**src/rtl/filter_sequencer.sv**
```systemverilog
// rtl/filter_sequencer.sv - sample sequencer for an external filter with shadowed coefficients
//
// Purpose:
//   Accepts one input sample at a time and presents it to an external filter.
//   It pulses f_en, waits SETTLE cycles, then captures f_y as the result and
//   holds it until the consumer accepts it. Coefficients are written into
//   shadow registers. A commit copies them into the active set atomically on
//   the next sample acceptance.
//
// Ports:
//   clk, rst                 clock, asynchronous active-low reset
//   run                      level enable for sample acceptance
//   cfg_we/addr/wdata        shadow coefficient write (0=b0 1=b1 2=a0 3=a1 4=a2)
//   cfg_commit               request shadow -> active copy at next accept
//   s_valid/s_data/s_ready   input sample handshake
//   f_en/f_x/f_b0..f_a2      filter drive: enable pulse, sample, active coefficients
//   f_y                      filter output
//   m_valid/m_data/m_ready   result handshake
//   busy                     sequence in flight (FIRE, SETTLE or OUT)
//   drop_cnt                 saturating count of samples offered while busy
module filter_sequencer #(
   parameter int N      = 16,
   parameter int SETTLE = 2
) (
   input  logic         clk,
   input  logic         rst,
   input  logic         run,
   input  logic         cfg_we,
   input  logic [2:0]   cfg_addr,
   input  logic [N-1:0] cfg_wdata,
   input  logic         cfg_commit,
   input  logic         s_valid,
   input  logic [N-1:0] s_data,
   output logic         s_ready,
   output logic         f_en,
   output logic [N-1:0] f_x,
   output logic [N-1:0] f_b0,
   output logic [N-1:0] f_b1,
   output logic [N-1:0] f_a0,
   output logic [N-1:0] f_a1,
   output logic [N-1:0] f_a2,
   input  logic [N-1:0] f_y,
   output logic         m_valid,
   output logic [N-1:0] m_data,
   input  logic         m_ready,
   output logic         busy,
   output logic [7:0]   drop_cnt
);

   typedef enum logic [2:0] {
      ST_IDLE,
      ST_WAIT,
      ST_FIRE,
      ST_SETTLE,
      ST_OUT
   } state_t;

   localparam logic [3:0] SETTLE_LAST = 4'(SETTLE - 1);

   state_t       state_q, state_d;
   logic [3:0]   cnt_q, cnt_d;
   logic [N-1:0] f_x_q, f_x_d;
   logic [N-1:0] m_data_q, m_data_d;
   logic         m_valid_q, m_valid_d;
   logic         pend_q, pend_d;
   logic [7:0]   drop_q, drop_d;
   logic [N-1:0] shd_q [5];
   logic [N-1:0] shd_d [5];
   logic [N-1:0] act_q [5];
   logic [N-1:0] act_d [5];
   logic         accept;
   logic         busy_st;

   assign busy_st = (state_q == ST_FIRE) || (state_q == ST_SETTLE) || (state_q == ST_OUT);

   always_comb begin
      state_d   = state_q;
      cnt_d     = cnt_q;
      f_x_d     = f_x_q;
      m_data_d  = m_data_q;
      m_valid_d = m_valid_q;
      drop_d    = drop_q;
      accept    = 1'b0;
      for (int i = 0; i < 5; i++) begin
         shd_d[i] = shd_q[i];
         act_d[i] = act_q[i];
      end

      case (state_q)
         ST_IDLE: begin
            if (run) state_d = ST_WAIT;
         end
         ST_WAIT: begin
            if (s_valid) begin
               accept  = 1'b1;
               f_x_d   = s_data;
               state_d = ST_FIRE;
            end else if (!run) begin
               state_d = ST_IDLE;
            end
         end
         ST_FIRE: begin
            cnt_d   = 4'd0;
            state_d = ST_SETTLE;
         end
         ST_SETTLE: begin
            // Capture on the last settle cycle so m_valid rises SETTLE+1 after f_en.
            if (cnt_q == SETTLE_LAST) begin
               m_data_d  = f_y;
               m_valid_d = 1'b1;
               state_d   = ST_OUT;
            end else begin
               cnt_d = cnt_q + 4'd1;
            end
         end
         ST_OUT: begin
            if (m_ready) begin
               m_valid_d = 1'b0;
               state_d   = run ? ST_WAIT : ST_IDLE;
            end
         end
         default: state_d = ST_IDLE;
      endcase

      for (int i = 0; i < 5; i++) begin
         if (cfg_we && (cfg_addr == 3'(i))) shd_d[i] = cfg_wdata;
      end

      // The active set loads from the pre-edge shadow contents. A write in
      // the same cycle lands in shadow and joins the next commit.
      if (accept && pend_q) begin
         for (int i = 0; i < 5; i++) act_d[i] = shd_q[i];
      end

      // A commit that coincides with an accept is kept pending for the next sample.
      pend_d = (pend_q && !accept) || cfg_commit;

      if (s_valid && run && busy_st && (drop_q != 8'hFF)) drop_d = drop_q + 8'd1;
   end

   always_ff @(posedge clk or negedge rst) begin
      if (!rst) begin
         state_q   <= ST_IDLE;
         cnt_q     <= 4'd0;
         f_x_q     <= '0;
         m_data_q  <= '0;
         m_valid_q <= 1'b0;
         pend_q    <= 1'b0;
         drop_q    <= 8'd0;
         for (int i = 0; i < 5; i++) begin
            shd_q[i] <= '0;
            act_q[i] <= '0;
         end
      end else begin
         state_q   <= state_d;
         cnt_q     <= cnt_d;
         f_x_q     <= f_x_d;
         m_data_q  <= m_data_d;
         m_valid_q <= m_valid_d;
         pend_q    <= pend_d;
         drop_q    <= drop_d;
         for (int i = 0; i < 5; i++) begin
            shd_q[i] <= shd_d[i];
            act_q[i] <= act_d[i];
         end
      end
   end

   assign s_ready  = (state_q == ST_WAIT);
   assign f_en     = (state_q == ST_FIRE);
   assign busy     = busy_st;
   assign f_x      = f_x_q;
   assign m_valid  = m_valid_q;
   assign m_data   = m_data_q;
   assign drop_cnt = drop_q;
   assign f_b0     = act_q[0];
   assign f_b1     = act_q[1];
   assign f_a0     = act_q[2];
   assign f_a1     = act_q[3];
   assign f_a2     = act_q[4];

endmodule
```
**config.mk**
```make
export PLATFORM = ihp-sg13g2
export DESIGN_NAME = filter_sequencer
export DESIGN_NICKNAME = d
export VERILOG_FILES = /design/src/rtl/filter_sequencer.sv
export SDC_FILE = /design/constraint.sdc
export NUM_CORES = 1
export LEC_CHECK = 0
export ABC_AREA = 0
export BUFFER_PORTS_ARGS = -buffer_cell sg13g2_buf_2
export CAP_MARGIN = 20
export CORE_UTILIZATION = 25
export DETAILED_ROUTE_END_ITERATION = 12
export HOLD_SLACK_MARGIN = 0.08
export PLACE_DENSITY = 0.45
export SLEW_MARGIN = 10
export SYNTH_ARGS = -nofsm -noshare
export SYNTH_HDL_FRONTEND = slang
export SYNTH_SLANG_ARGS = --single-unit
```
**constraint.sdc**
```tcl
create_clock -name clk -period 2.1 [get_ports clk]
set_clock_uncertainty 0.1 [all_clocks]
set_input_delay 0.42 -clock clk [delete_from_list [all_inputs] [get_ports clk]]
set_output_delay 0.42 -clock clk [all_outputs]
set_load 0.01 [all_outputs]
```
==> impl_metrics.ini, run 1 <==
[pwr]
irDropWorstVdd_v = 0.00486
p_sw_frac = 0.205
pwr-share-comb = 0.197
p_sw_mw = 2.88
power_mw = 14.1
p_per_area_nw_per_um2 = 768
p_int_mw = 11.2
seqPwrFrac = 0.565
p_leak_nw = 2720
p_clk_frac = 0.238

[yosys]
yosysTopAreaCell = dfrbpq_1
synthTopCellsByCount = 209 x dfrbpq_1, 198 x mux2_1, 14 x nand2_1, 9 x buf_16, 9 x inv_1
synth_ff_type = dfrbpq_1
ys_warn_count = 1
yosysMostFrequentCell = dfrbpq_1
synthTopCellsByArea = dfrbpq_1 67%, mux2_1 24%, buf_16 2.7%
netlist_instances = 517
syn_area_um2 = 15300
yosysTopAreaCellShare = 0.671
synth_seq_cells = 209
synth.distinct_cells = 30
syn_area_per_cell_um2 = 29.5
syn_nets = 575
seq_area_frac_synth = 0.671

[floorplan]
die_h_um = 282
pin_count = 182
nWellTaps = 0
num_rows = 64
start_util = 0.256
dieArea_um2 = 79600
core_um2 = 59700
chipWidth_um = 282

[sta]
worst_slack_ps = 484
hold_viol = 0
hold-worst-slack_ps = 188
fin_tns_setup_ps = 0
drv_fanout = 0
fin_crit_sh = 0.769
finalSetupViolations = 0
drv_slew = 0
min_period_ps = 1620
rsz0062_at_grt = no
timing.fmax_mhz = 619
slew_headroom = 0.886
max_slew.worst_pin.slew_ps = 285

[routing]
first_pass_iters = 4
dr_total_vias = 4727
drc = 0
drtIter0Drc = 123
via_per_inst = 6.01
wire_per_inst_um = 38.2
ant_nets = 0
postRouteWirelength_um = 30100

[global_routing]
grt_pass1_wl_um = 44000
antenna_found_initial = 0
grtUsagemetal3 = 0.0944
grt_overflow = 0
busiest_layer = Metal2
grt_start_max_net_pins = 9
grtUsagemetal4 = 0
metal2_usage = 0.102
grt_pass1_vias = 5530
grt_usage = 0.0490

[clock_tree]
cts_buffer_depth = 3
cts_setup_buffers = 0
postCtsHoldBufs = 0
htreeDepth = 2
cts.repair.resized = 0
root_buffer = buf_8
clkSinkCount = 209
cts_tree = done
path_clk_slew_ps = 30
insertion_delay_ps = 300
cts_buffers = 32

[placed_design]
pre_cts_ws_ps = 268
place_area_um2 = 16900
io_buffers = 181
gp_congestion = 0.557
placed_cells = 752
hpwlAfterDp_um = 23300

[final_layout]
syn_to_final_growth_pct = 20.1
drive_above_1_share = 0.301
final_core_util = 0.307
antenna_cells = 0
instances_no_fill = 787
final_area_um2 = 18300
nFillCells = 3806
final_nets = 844

[critical_path]
critPathSlowestCell = mux2_1
cp.required_ps = 1580
critPathLaunchType = flip-flop
crit_family = buffers and inverters
crit_fanout = 8
arrival_ps = 1100
setup.worst_path.class = flip-flop to primary output
cp_cell_sequence = buf_1 > mux2_1 > inv_1 > buf_2
critPathBufInv = 3
worst_path_largest_cell_delay_ps = 290
crit_path_end_kind = primary output

[min_path]
hold_class = input pin to flip-flop

[job]
maxCapViolations = 0

[status]
status = completed
-- flip-flops by register name, indices dropped and copies added (netlist names) --
| signal | count |
|---|---|
| f_b0 | 16 |
| f_a1 | 16 |
| shd_q | 80 |
| drop_cnt | 8 |
| pend_q | 1 |
| f_a2 | 16 |
| f_b1 | 16 |
| f_x | 16 |
| m_data | 16 |
| f_a0 | 16 |
| state_q | 3 |
| cnt_q | 4 |
| m_valid | 1 |
-- routing by layer --
layer,wire [µm],part of all wire
Metal5,0,0
Metal4,7,0.00023
Metal3,16000,0.53
Metal2,14000,0.47
-- power groups by stage --
stage / registers [mW] / clock network (mW) / logic (mW)
detailed placement: 8.02 / 0 / 2.87
global route: 8.12 / 3.55 / 3.06
global placement: 8.04 / 0 / 2.86
finish: 7.96 / 3.34 / 2.78
CTS: 8.00 / 3.40 / 2.86
floorplan: 8.04 / 0 / 1.60
-- final timing paths --
kind | from | end | slack [ps] | depth (start not counted)
min in group asynchronous | rst | f_x[4] | 410 | 2
hold / removal | cfg_commit | pend_q | 190 | 2
max in group asynchronous | rst | f_a0[6] | 910 | 6
hold reg to reg | m_valid | m_valid | 210 | 2
setup / recovery | state_q[1] | busy | 480 | 4
setup reg to reg | state_q[2] | f_a2[10] | 510 | 7
-- final cells by class --
type                    instances  area (µm²)  area share
clock inverters                 1        5.44    0.000297
clock buffers                  34        1430      0.0782
repair buffers                262        2300       0.126
flip-flops and latches        209       10200       0.559
multi-input cells             272        4300       0.235
inverters                       9        49.0     0.00267
-- kinds of logic after synthesis --
kind of cell / count (synthesis) / share of synthesized area
flops: 209 / 0.671
simple gates: 55 / 0.0335
xor+xnor: 3 / 0.00285
buf+inv: 36 / 0.0473
compound gates: 16 / 0.00999
mux: 198 / 0.235
-- worst register-to-register path, stage delays in order (launching register included) --
cell and delay (ps):
dfrbpq_1 220, nand2b_2 150, nor3_2 110, nand2_2 210, buf_4 140, buf_1 160, buf_1 220, mux2_1 170
-- placed cells by master, fill, tap and decap left out, drive strengths merged --
cell    instances
nand2          15
xor2            1
mux2          198
nand3b          1
dfrbpq        209
nor2            8
nor2b           2
a21oi           6
inv            10
or2             2
nand2b          8
nand3           2
and3            2
and2            1
nor4            5
buf           296
xnor2           2
nand4           2
nor3            7
o21ai           8
a21o            2
No activity file was read; power rests on OpenSTA's default activity.
==> inputs of run 2 (changes only) <==
==> constraint.sdc (replaced) <==
create_clock -name clk -period 1.7 [get_ports clk]
set_clock_uncertainty 0.1 [all_clocks]
set_input_delay 0.34 -clock clk [delete_from_list [all_inputs] [get_ports clk]]
set_output_delay 0.34 -clock clk [all_outputs]
set_load 0.01 [all_outputs]
==> run 2 against run 1 <==
Combinational power is 24% higher. Critical path type unchanged. Die area unchanged. Highest routed layer is now Metal3. Cell area grew 0.17%. Total power is 24% higher. Largest cell class unchanged. Global-route usage about the same. Non-clock buffer count down 3. Sequential cell count stayed put. Critical endpoint unchanged. Setup slack lost 320 ps. First-iteration DRC count is the same.
==> impl_metrics.ini, run 2 (synthesized netlist as in run 1, its figures left out) <==
[routing]
metal2_length_um = 14500
postRouteWirelength_um = 30100
dr_total_vias = 4711
wire_per_inst_um = 38.4
drtIter0Drc = 123
route.metal3.wl_um = 15600
metal4WireLength_um = 0
via_per_inst = 6.01
drc = 0
ant_nets = 0
first_pass_iters = 3

[placed_design]
io_buffers = 181
hpwlAfterDp_um = 23200
placed_cells = 748
gp_congestion = 0.559

[critical_path]
critPathSlowestCell = mux2_1
r2r-start = cnt_q[2]
cp_cell_sequence = buf_1 > mux2_1 > inv_1 > buf_2
critPathLaunchType = flip-flop
rr_worst_depth = 5
crit_path_end_kind = primary output
setup.worst_path.class = flip-flop to primary output
worst_path_largest_cell_delay_ps = 280
crit_fanout = 8
arrival_ps = 1090
startpoint = state_q[1]
cp.required_ps = 1260

[global_routing]
grt_pass1_wl_um = 44000
grt_pass1_vias = 5537
grt_start_max_net_pins = 9
antenna_found_initial = 0
grt_overflow = 0
grt_usage = 0.0491

[min_path]
hold_start = f_y[13]
hold_class = input pin to flip-flop
holdPathStages = 2

[floorplan]
nWellTaps = 0
num_rows = 64
pin_count = 182
dieArea_um2 = 79600
start_util = 0.256
chipWidth_um = 282
core_um2 = 59700
die_h_um = 282

[final_layout]
final_core_util = 0.308
regMostFlops = shd_q
instances_no_fill = 784
final_nets = 841
layout_commonest_cell = dfrbpq_1
layout_common_cells = 209 x dfrbpq_1, 200 x buf_2, 198 x mux2_1
syn_to_final_growth_pct = 20.3
drive_above_1_share = 0.313
antenna_cells = 0
largest_reg_flops = 80

[clock_tree]
cts_tree = done
insertion_delay_ps = 300
postCtsHoldBufs = 1
htreeDepth = 2
cts.repair.resized = 0
root_buffer = buf_8
cts_buffers = 32
cts_setup_buffers = 0
cts_buffer_depth = 3
path_clk_slew_ps = 30
clkSinkCount = 209

[sta]
fin_tns_setup_ps = 0
fin_crit_sh = 0.903
hold_viol = 0
finalSetupViolations = 0
drv_slew = 0
min_period_ps = 1530
max_slew.worst_pin.slew_ps = 269
rsz0062_at_grt = no
drv_fanout = 0
timing.fmax_mhz = 652
slew_headroom = 0.893

[job]
maxCapViolations = 0

[pwr]
irDropWorstVdd_v = 0.00737
p_leak_nw = 2730
p_per_area_nw_per_um2 = 948
power_mw = 17.4

[status]
status = completed
-- run 2: cell types whose count changed in the layout (fill, tap and decap cells not counted), sizes merged --
| cell | change |
|---|---|
| dlygate4sd3 | +1 |
| buf | -4 |
-- run 2: per-layer routing --
metal	track usage	part of all wire	vias up
Metal5	0	0	-
Metal4	0	0	0
Metal3	0.0924	0.52	0
Metal2	0.105	0.48	2177
Metal1	-	-	2534
-- run 2: final timing paths --
path / endpoint / slack [ps]
setup / recovery: busy / 170
hold / removal: m_data[13] / 130
setup reg to reg: m_data[11] / 340
hold reg to reg: drop_cnt[1] / 210
max in group asynchronous: shd_q[13] / 730
min in group asynchronous: f_b0[10] / 250
-- run 2: stage by stage --
stage / worst slack, ps / cell area [µm²] / hold WS, ps
2_1_floorplan: 489 / 15300 / 184
3_3_place_gp: 247 / 16900 / 200
3_5_place_dp: 238 / 16900 / 198
4_1_cts: 122 / 18400 / 91.5
5_1_grt: 53.3 / 18400 / 90.6
6_report: 165 / 18400 / 129
-- run 2: cell type report --
type | instances | area (µm²)
clock buffer | 34 | 1430
clock inverter | 1 | 5.44
fill | 3761 | 41300
inverter | 9 | 49.0
multi-input combinational | 272 | 4300
sequential | 209 | 10200
timing repair buffer | 259 | 2330
-- run 2: report_power, final --
group | total (mW) | internal, mW | switching [mW]
Combinational | 3.46 | 2.02 | 1.44
Sequential | 9.83 | 9.14 | 0.693
Clock | 4.12 | 2.68 | 1.44
-- run 2: critical path, delay by kind of cell, from the launching register on --
family | cells | cell delay [ps]
buffers and inverters | 3 | 310
muxes | 1 | 280
DFF | 1 | 200
==> inputs of run 3 (changes only) <==
==> constraint.sdc (replaced) <==
create_clock -name clk -period 1.7 [get_ports clk]
set_clock_uncertainty 0.1 [all_clocks]
set_input_delay 0.34 -clock clk [delete_from_list [all_inputs] [get_ports clk]]
set_output_delay 0.34 -clock clk [all_outputs]
set_load 0.1 [all_outputs]
==> run 3 against run 2 <==
Sequential power is essentially flat. Routed wire length decreased by 1.7%. First-iteration DRC count is 0.81% lower. Via count fell by 0.42%. Critical path type unchanged. Critical endpoint unchanged. Largest power group unchanged.
==> impl_metrics.ini, run 3 (synthesized netlist as in run 1, its figures left out) <==
[final_layout]
final_nets = 842
antenna_cells = 0
layout_common_cells = 209 x dfrbpq_1, 207 x buf_2, 198 x mux2_1
largest_reg_flops = 80
final_core_util = 0.307
nFillCells = 3791
drive_above_1_share = 0.320
syn_to_final_growth_pct = 20.3
regMostFlops = shd_q
layout_commonest_cell = dfrbpq_1

[floorplan]
nWellTaps = 0
pin_count = 182
num_rows = 64
start_util = 0.256
core_um2 = 59700
die_h_um = 282
chipWidth_um = 282
dieArea_um2 = 79600

[routing]
drtIter0Drc = 122
metal2_length_um = 14200
wire_per_inst_um = 37.7
dr_total_vias = 4691
first_pass_iters = 4
metal4WireLength_um = 2
via_per_inst = 5.98
ant_nets = 0
route.metal3.wl_um = 15400
drc = 0
postRouteWirelength_um = 29600

[sta]
fin_crit_sh = 0.918
drv_slew = 0
timing.fmax_mhz = 641
worst_slack_ps = 140
hold_viol = 0
min_period_ps = 1560
rsz0062_at_grt = no
max_slew.worst_pin.slew_ps = 259
hold-worst-slack_ps = 121
drv_fanout = 0
fin_tns_setup_ps = 0
slew_headroom = 0.897
finalSetupViolations = 0

[job]
maxCapViolations = 0

[global_routing]
grt_pass1_wl_um = 43400
grt_pass1_vias = 5470
grt_overflow = 0
antenna_found_initial = 0
grt_start_max_net_pins = 9
grt_usage = 0.0483

[min_path]
hold_class = input pin to flip-flop
holdPathStages = 2

[critical_path]
cp_cell_sequence = nand2b_1 > mux2_1 > inv_1 > buf_2
crit_path_end_kind = primary output
r2r-start = state_q[2]
arrival_ps = 1120
endpoint = busy
cp.required_ps = 1260
crit_fanout = 8
startpoint = state_q[0]
setup.worst_path.class = flip-flop to primary output
critPathLaunchType = flip-flop
reg2reg_slack_ps = 310
r2r-end = f_a0[13]
critPathSlowestCell = dfrbpq_1
rr_worst_depth = 7
worst_path_largest_cell_delay_ps = 220

[clock_tree]
cts_buffers = 32
cts.repair.resized = 0
root_buffer = buf_8
cts_tree = done
cts_setup_buffers = 0
postCtsHoldBufs = 0
insertion_delay_ps = 300
path_clk_slew_ps = 30
cts_buffer_depth = 3
htreeDepth = 2
clkSinkCount = 209

[pwr]
p_int_mw = 13.9
p_sw_frac = 0.367
p_sw_mw = 8.05
irDropWorstVdd_v = 0.0146
p_per_area_nw_per_um2 = 1200
pwr-share-comb = 0.364
p_clk_frac = 0.188
seqPwrFrac = 0.448
p_leak_nw = 2720

[placed_design]
pre_cts_ws_ps = 204
gp_congestion = 0.559
hpwlAfterDp_um = 23200
io_buffers = 181

[status]
status = completed
==> run 3: changes by cell type in the layout (fill, tap and decap cells not counted), sizes merged <==
cell,delta
buf,+2
dlygate4sd3,-1
==> run 3: layout make-up <==
cell class / count / area (µm²) / share of cell area
Multi-Input combinational cell: 272 / 4300 / 0.234
Inverter: 9 / 49.0 / 0.00267
Sequential cell: 209 / 10200 / 0.558
Timing Repair Buffer: 260 / 2330 / 0.127
Clock buffer: 34 / 1430 / 0.0781
Clock inverter: 1 / 5.44 / 0.000297
==> run 3: metrics by stage <==
step | instance area, µm² | total power, mW | cells
floorplan | 15300 | 16.4 | 517
global placement | 16900 | 18.0 | 748
detailed placement | 16900 | 18.0 | 750
CTS | 18400 | 22.2 | 785
global route | 18400 | 22.7 | 785
finish | 18400 | 21.9 | 785
==> run 3: power by group through the flow <==
stage	sequential [mW]	combinational, mW	clock [mW]
after global routing	10.0	8.32	4.38
after global placement	9.92	8.07	0
after floorplan	14.3	2.12	0
after detailed placement	9.92	8.08	0
final	9.84	7.98	4.12
after CTS	9.89	8.07	4.21
==> run 3: routing by layer <==
metal | up-vias | part of all wire | track usage
Metal1 | 2534 | - | -
Metal2 | 2155 | 0.48 | 0.103
Metal3 | 2 | 0.52 | 0.0906
Metal4 | 0 | 0.000068 | 0
Metal5 | - | 0 | 0
==> run 3: worst max-delay path: cells and delay by family, from the launching register on <==
kind,cells,cell delay [ps]
buf+inv,2,260
flops,1,220
mux,1,220
simple gates,1,120
==> run 3: worst min path at each step <==
stage	from	to	slack [ps]
after floorplan	pend_q	pend_q	180
after global placement	shd_q[7]	f_a2[7]	200
after detailed placement	m_valid	m_valid	200
after CTS	cfg_commit	pend_q	90
after global routing	cfg_commit	pend_q	90
final	cfg_commit	pend_q	120
